File: src/rtl/sdm_adc_data_aurora_recv.sv
// sdm_adc_data_aurora_recv
//   De-framer for the SDM/ADC stream arriving from the Aurora RX user interface.
//   Each incoming 64-bit word goes into a small FIFO first. An assembler then
//   hunts for a word with the frame-start flag (bit 63) set. It concatenates the
//   63-bit payloads of FRAME_WORDS consecutive words into one frame, then
//   presents the frame on DOUT together with a one-cycle DOUT_VALID strobe.
//
// Ports
//   CLK              single clock for all logic
//   RESET            asynchronous, active-low reset
//   M_AXI_RX_TDATA   Aurora RX word: [63] frame-start flag, [62:0] payload
//   M_AXI_RX_TVALID  word valid; there is no backpressure
//   DOUT             assembled frame; slot k sits at [63k+62:63k], upper bits zero
//   DOUT_VALID       one-cycle strobe in the cycle DOUT takes a new frame
//   FIFO_FULL        input FIFO occupancy == FIFO_DEPTH (registered)
module sdm_adc_data_aurora_recv #(
    parameter int NCH_ADC    = 20,
    parameter int ADC_CYC    = 20,   // informational only
    parameter int NCH_SDM    = 19,
    parameter int SDM_CYC    = 4,
    parameter int FIFO_DEPTH = 32
) (
    input  logic         CLK,
    input  logic         RESET,
    input  logic [63:0]  M_AXI_RX_TDATA,
    input  logic         M_AXI_RX_TVALID,
    output logic [511:0] DOUT,
    output logic         DOUT_VALID,
    output logic         FIFO_FULL
);

    localparam int FRAME_BITS  = NCH_ADC * 16 + NCH_SDM * 2 * SDM_CYC;
    localparam int FRAME_WORDS = (FRAME_BITS + 62) / 63;
    localparam int AW          = $clog2(FIFO_DEPTH);
    localparam int IW          = (FRAME_WORDS > 2) ? $clog2(FRAME_WORDS) : 1;
    localparam logic [AW:0]   DEPTH_C = (AW + 1)'(FIFO_DEPTH);
    localparam logic [IW-1:0] LAST_C  = IW'(FRAME_WORDS - 1);

    typedef enum logic [1:0] {HUNT, COLLECT, EMIT} state_t;

    // ---------------- input FIFO ----------------
    logic [63:0]   mem_q [FIFO_DEPTH];
    logic [AW-1:0] wr_ptr_q, rd_ptr_q;
    logic [AW:0]   count_q, count_d;
    logic          full_q;
    logic          push, pop, empty;
    logic [63:0]   rd_word;

    // The full check uses the occupancy from before this edge, so a word that
    // arrives while full is dropped even if a pop happens in the same cycle.
    assign push    = M_AXI_RX_TVALID & ~full_q;
    assign empty   = (count_q == '0);
    assign rd_word = mem_q[rd_ptr_q];
    assign count_d = count_q + {{AW{1'b0}}, push} - {{AW{1'b0}}, pop};

    always_ff @(posedge CLK) begin
        if (push) mem_q[wr_ptr_q] <= M_AXI_RX_TDATA;
    end

    always_ff @(posedge CLK or negedge RESET) begin
        if (!RESET) begin
            wr_ptr_q <= '0;
            rd_ptr_q <= '0;
            count_q  <= '0;
            full_q   <= 1'b0;
        end else begin
            if (push) wr_ptr_q <= wr_ptr_q + 1'b1;
            if (pop)  rd_ptr_q <= rd_ptr_q + 1'b1;
            count_q <= count_d;
            full_q  <= (count_d == DEPTH_C);
        end
    end

    // ---------------- frame assembler ----------------
    state_t                        state_q, state_d;
    logic [IW-1:0]                 idx_q, idx_d;
    logic [FRAME_WORDS-1:0][62:0]  slot_q;
    logic                          slot_we;
    logic [IW-1:0]                 slot_sel;
    logic [511:0]                  dout_q;
    logic                          dvalid_q;

    always_comb begin
        state_d  = state_q;
        idx_d    = idx_q;
        slot_we  = 1'b0;
        slot_sel = idx_q;
        pop      = 1'b0;
        case (state_q)
            HUNT: begin
                if (!empty) begin
                    pop = 1'b1;
                    // Unflagged words here are stray or long-frame tails: drop them.
                    if (rd_word[63]) begin
                        slot_we  = 1'b1;
                        slot_sel = '0;
                        idx_d    = IW'(1);
                        state_d  = COLLECT;
                    end
                end
            end
            COLLECT: begin
                if (!empty) begin
                    pop     = 1'b1;
                    slot_we = 1'b1;
                    if (rd_word[63]) begin
                        // A new flag means the previous frame was short. Restart from this word.
                        slot_sel = '0;
                        idx_d    = IW'(1);
                    end else if (idx_q == LAST_C) begin
                        idx_d   = '0;
                        state_d = EMIT;
                    end else begin
                        idx_d = idx_q + 1'b1;
                    end
                end
            end
            EMIT:    state_d = HUNT;
            default: state_d = HUNT;
        endcase
    end

    always_ff @(posedge CLK or negedge RESET) begin
        if (!RESET) begin
            state_q  <= HUNT;
            idx_q    <= '0;
            slot_q   <= '0;
            dout_q   <= '0;
            dvalid_q <= 1'b0;
        end else begin
            state_q  <= state_d;
            idx_q    <= idx_d;
            dvalid_q <= (state_q == EMIT);
            if (slot_we) slot_q[slot_sel] <= rd_word[62:0];
            if (state_q == EMIT) dout_q <= 512'(slot_q);
        end
    end

    assign DOUT       = dout_q;
    assign DOUT_VALID = dvalid_q;
    assign FIFO_FULL  = full_q;

endmodule

File: config.mk
export PLATFORM = asap7
export DESIGN_NAME = sdm_adc_data_aurora_recv
export DESIGN_NICKNAME = d
export VERILOG_FILES = /design/src/rtl/sdm_adc_data_aurora_recv.sv
export SDC_FILE = /design/constraint.sdc
export NUM_CORES = 2
export LEC_CHECK = 0
export BUFFER_PORTS_ARGS = -buffer_cell BUFx4_ASAP7_75t_R
export CAP_MARGIN = 0
export CORE_MARGIN = 1.5
export CORE_UTILIZATION = 56
export CORNER = TC
export DETAILED_ROUTE_END_ITERATION = 12
export PLACE_DENSITY_LB_ADDON = 0.2
export SYNTH_ARGS = -nofsm -noshare
export SYNTH_HDL_FRONTEND = slang
export SYNTH_SLANG_ARGS = --single-unit
export TNS_END_PERCENT = 20
File: constraint.sdc
# times in ps, capacitances in fF
create_clock -name CLK -period 400 [get_ports CLK]
set_input_delay 80 -clock CLK [delete_from_list [all_inputs] [get_ports CLK]]
set_output_delay 80 -clock CLK [all_outputs]
set_load 3 [all_outputs]
### After elaboration in Yosys (flattened, before gate mapping)

Memory sizes are Yosys's and may differ from the RTL's.
Index checks and enable logic that the tools add are counted.

* register bits after elaboration: 1031
* bits in writable memories: 2048
* bits of input ports: 67
* output and inout bits: 514
* word-level logic and storage cells: 67
* memories kept: 1

* add/sub/neg operators: 5
* order comparisons: 2
* equal/unequal tests: 9
* mux-type cells: 25
* bitwise gates (word level): 2
* reduce and logical (&&, ||, !) cells: 7

Memories
* mem_q: depth 32, bits a word 64, rd ports 1, clocked after memory_dff 0, write ports 1, RTL line 42 `logic [63:0] mem_q [FIFO_DEPTH];`

Operators with widths (number)
* $bwmux 504: 1
* $demux 63 s3: 1
* $mux 63: 1
* $mux 3: 8
* $add 5x1->5 const B: 2
* $mux 2: 5
* $ne 2x2->1 const B: 5
* $add 6x1->6: 1
* $eq 6x6->1 const B: 1
* $logic_not 6->1: 1
* $mux 1: 6
* $pmux 3 s2: 1
* $sub 6x1->6: 1
* $reduce_and 5->1: 1
* $lt 3x4->1 const B: 1
* $pmux 2 s2: 1
* $reduce_and 4->1: 1
* $add 3x1->3 const B: 1
* $eq 3x3->1 const B: 1
* $ge 3x1->1 const B: 1
* $eq 2x1->1 const B: 1
* $eq 2x2->1 const B: 1
* $logic_not 2->1: 1
* $pmux 1 s2: 1
* 5 further kinds: 5

### Depth between registers and ports, before layout

An unclocked memory read counts as a cell.

* word-level depth: 9
* gate-level depth with buffers: 14
* depth with buffers taken out: 12

### Worst setup path before layout

No wires, ideal clock.

* kind: register to register
* start: register count_q[2]
* end: register full_q, in the netlist FIFO_FULL
* library setup time: 18.7 ps
* data arrival time: 417.5 ps
* data required time: 381.3 ps
* setup slack: -36.2 ps
* cell stages (with the launch flop): 15
* path buffers: 2
* clock period less this slack: 436.2 ps
* path through: DFFASRHQNx1 -> BUFx2 -> AND4x1 -> AO21x1 -> BUFx2 -> XNOR2x2 -> NAND2x1 -> FAx1 -> INVx1 -> OR4x1 -> OA21x2 -> XOR2x2 -> OR4x1 -> NOR2x1 -> AND2x2

* word-level cells in the longest chain between the ends: 5
* elaborated cells on any way between the ends: 6
* those cells by class: 2 x add/sub; 1 x eq/ne; 2 x mux; 1 x reduce/logical

Ends and longest elaborated chain
* start: declaration: RTL line 44 `logic [AW:0] count_q, count_d;`
* start signal: assignment: RTL line 69 `count_q <= count_d;`
* branches (longest 3 deep; another with $add 6x1->6)
* $sub 6x1->6 *: RTL line 54 `assign count_d = count_q + {{AW{1'b0}}, push} - {{AW{1'b0}}, pop};`
* via count_d[4]: RTL line 44
* $eq 6x6->1 *: RTL line 70 `full_q <= (count_d == DEPTH_C);`
* end signal: assignment: RTL line 70
* end: declaration: RTL line 45 `logic full_q;`

Mark *: on every way through the listed nets, which the timed path passes.
A chain may end at the register's enable or synchronous reset.

### Worst setup path in the final report

* start: register rd_ptr_q[0]
* end: register slot_q[173] (netlist name)

* word-level cells in the longest chain between the ends: 9
* elaborated cells on any way between the ends: 13
* those cells by class: 2 x order compare; 9 x mux; 1 x reduce/logical; 1 x memory

Ends and longest elaborated chain
* start: declaration: RTL line 43 `logic [AW-1:0] wr_ptr_q, rd_ptr_q;`
* start signal: assignment: RTL line 68 `if (pop) rd_ptr_q <= rd_ptr_q + 1'b1;`
* $mem_v2 32x64 *
* $mux 3: RTL line 94, 106
* $mux 3: RTL line 103 `if (!empty) begin`
* $mux 3
* $lt 3x4->1 (not written as such) / $ge 3x1->1 (equally long branches): RTL line 134 `if (slot_we) slot_q[slot_sel] <= rd_word[62:0];`
* $logic_and 1x1->1 (not written as such): RTL line 134
* $mux 63 (not written as such): RTL line 134
* $demux 63 s3: RTL line 134
* $bwmux 504: RTL line 134
* end signal: indexed assignment: RTL line 134
* end: declaration: RTL line 77 `logic [FRAME_WORDS-1:0][62:0] slot_q;`

Every way passes the cells marked *; elsewhere a longest branch is shown, timed or not.

==> reports/metrics.cfg <==
[pwr]
ir_drop_v = 0.00866
p_total_mw = 50.1
p_leak_nw = 1950
p_per_area_nw_per_um2 = 21800

[layout]
utilization_pct = 63.6
n_antenna_cell = 0
multi_input_area_sq_um = 876
seq_area_sq_um = 988
drive_gt1_share_pct = 23.7
nFillCells = 18200
final_cell_mix = AO21x1, NOR2x1, DFFHQNx1
final_common_cell = AO21x1
syn_to_final_growth_pct = 13.0
nets = 16700

[route]
first_pass_iters = 5
ant_nets = 0
avgViaCountPerCell = 8.10
vias = 141000
drcViolationCount = 0
drt_first_iter_violations = 4031
m3_wirelength_microns = 24200
wirelength_microns = 51200
wl_m2_microns = 18600
dr_wl_m4_microns = 7510
wl_per_cell_microns = 2.94

[die]
dieArea_sq_um = 4000
fp.dieW_microns = 63.2
die_h_microns = 63.2
core_region_area_sq_um = 3610
start_util_pct = 56.3
io_pins = 581
rows = 222

[sta]
skew_ps = 14.6
setup_viol = 506
final.setup.tns_ps = -19609
tightest_slew_ps = 319
min_period_over_period_pct = 114
finalHoldViolations = 0
setup_ws_ps = -54.9
slew_headroom_pct = 0.161
fin_crit_ps = 455
fmax_ghz = 2.20
rsz0062_at_grt = true
maxSlewViolCount = 0

[clocking]
cts_buffer_depth = 4
htreeDepth = 4
clockRootBuffer = BUFx16f
cts_tree = built
path_clk_slew_ps = 21
clk-insertion-delay-late_ps = 132
cts_sinks = 3079
cts_buffers = 167

[grt]
grt_pass1_vias = 118000
grt-ovfl-total = 0
grt_max_degree = 178
grt_pass1_wl_microns = 73200
grt_usage_pct = 14.7

[synthesis]
synth_cells = 15200
ys_warn_count = 1
synth_largest_area_cell = DFFHQNx1
synth_top_area_share_pct = 29.4
yosys-top-cells-area = DFFHQNx1, DFFASRHQNx1, AO21x1
yosysUniqueCellTypes = 36
yosysSeqAreaShare_pct = 48.6
avgSynthCellArea_sq_um = 0.134
syn_area_sq_um = 2030
ys_ff_latch = 3079

[worst_setup_path]
reg2reg_to = slot_q[173]$_DFFE_PN0P_
startpoint = rd_ptr_q[0]$_DFFE_PN0P_
arrival_ps = 557
rr_worst_depth = 12
endpoint_kind = flip-flop
reg2reg_slack_ps = -55
critPathKind = flip-flop to flip-flop
cp.required_ps = 503
reg2reg_from = rd_ptr_q[0]$_DFFE_PN0P_
worstPathMaxFanout = 30
worst_setup_path_start_kind = flip-flop

[placement]
place_worst_setup_slack_ps = -28.0
gp_congestion = 0.581
dp_hpwl_microns = 32500
io_buffers = 572

[job]
drv_cap = 0

[outcome]
violations = setup timing
status = complete, but fails checks

[min_path]
hold_class = primary input to asynchronous set/reset pin

power breakdown:
group	internal, mW	leakage (nW)	switching, mW
clock network	5.13	151	3.30
logic	12.1	1170	11.1
registers	15.4	629	3.01
worst max path at each step:
stage | depth (start not counted) | to | slack, ps
3_5_place_dp | 10 | slot_q[265]$_DFFE_PN0P_ | -28
2_1_floorplan | 13 | FIFO_FULL$_DFF_PN0_ | -16
3_3_place_gp | 12 | slot_q[253]$_DFFE_PN0P_ | -23
5_1_grt | 14 | slot_q[266]$_DFFE_PN0P_ | -56
6_report | 12 | slot_q[173]$_DFFE_PN0P_ | -55
4_1_cts | 12 | slot_q[44]$_DFFE_PN0P_ | -17
metrics by stage:
stage | instances | hold slack, ps | instance area (sq um)
2_1_floorplan | 16200 | 58.8 | 2080
3_3_place_gp | 16800 | 69.6 | 2150
3_5_place_dp | 16800 | 70.2 | 2150
4_1_cts | 17300 | 0.0816 | 2280
5_1_grt | 17400 | 14.3 | 2300
6_report | 17400 | 15.5 | 2300
cell usage after synthesis:
master	n
FAx1	1
OA22x2	2
AO32x1	2
AOI221x1	4
BUFx6f	5
TIELOx1	1
AO21x1	2155
NAND2x1	1505
NOR2x2	6
AND4x1	7
NAND2x2	61
OR4x1	4
TIEHIx1	1
AND5x1	1
AND3x1	240
DFFASRHQNx1	1031
OA21x2	950
XOR2x2	2
OA211x2	1016
AO31x2	3
INVx2	2
XNOR2x2	14
AO221x1	2
BUFx12f	7
INVx1	1512
AND2x2	55
OR2x2	2
DFFHQNx1	2048
AO22x1	1
OR3x1	616
AOI21x1	441
NOR2x1	2067
BUFx2	1278
OAI21x1	92
BUFx4f	4
BUFx3	70
state kept, by name (all words and copies together) (netlist names):
name and flops:
count_q 6, DOUT 504, slot_q 504, FIFO_FULL 1
mem_q 2048, wr_ptr_q 5, idx_q 3, rd_ptr_q 5
state_q 2, DOUT_VALID 1
worst max-delay path, cell delays in order (launching register included):
cell,delay (ps)
DFFASRHQNx1,70
BUFx6f,28
BUFx12f,20
NAND2x1,8
OA211x2,37
OR3x1,32
AO221x2,46
BUFx3,27
AO31x2,26
BUFx6f,25
BUFx12f,21
OA21x2,43
AOI21x1,13
cells by family after synthesis:
group	synth area share (%)
flops	48.6
fa+ha+maj	0.0100
other cells	0.00431
xor+xnor	0.126
buf+inv	8.30
compound gates	23.1
simple gates	19.9
layer usage:
| metal | vias up | track usage, % | share of wire [%] |
|---|---|---|---|
| M1 | 51200 | - | - |
| M2 | 78700 | 37.4 | 36 |
| M3 | 10300 | 29.1 | 47 |
| M4 | 650 | 3.72 | 15 |
| M5 | 2 | 1.62 | 1.8 |
| M6 | 2 | 0 | 0 |
| M7 | - | 0 | 0.0059 |
layout make-up:
type | instances | share of cell area, %
sequential | 3079 | 43.1
multi-input combinational | 9250 | 38.2
timing repair buffer | 1534 | 8.91
clock buffer | 262 | 3.98
inverter | 1514 | 2.90
tie | 1039 | 1.98
tap | 668 | 0.849
clock inverter | 39 | 0.180
timing repair:
item | 4_1_cts | 5_1_grt
gates resized for setup | 260 | 148
gates cloned | 58 | 41
hold buffers | 79 | 0
setup buffers | 37 | 43
endpoints found under the hold margin | 2614 | 0
setup endpoints to repair | 504 | 506
pin swaps | 127 | 68
No activity file was read; power rests on OpenSTA's default activity.
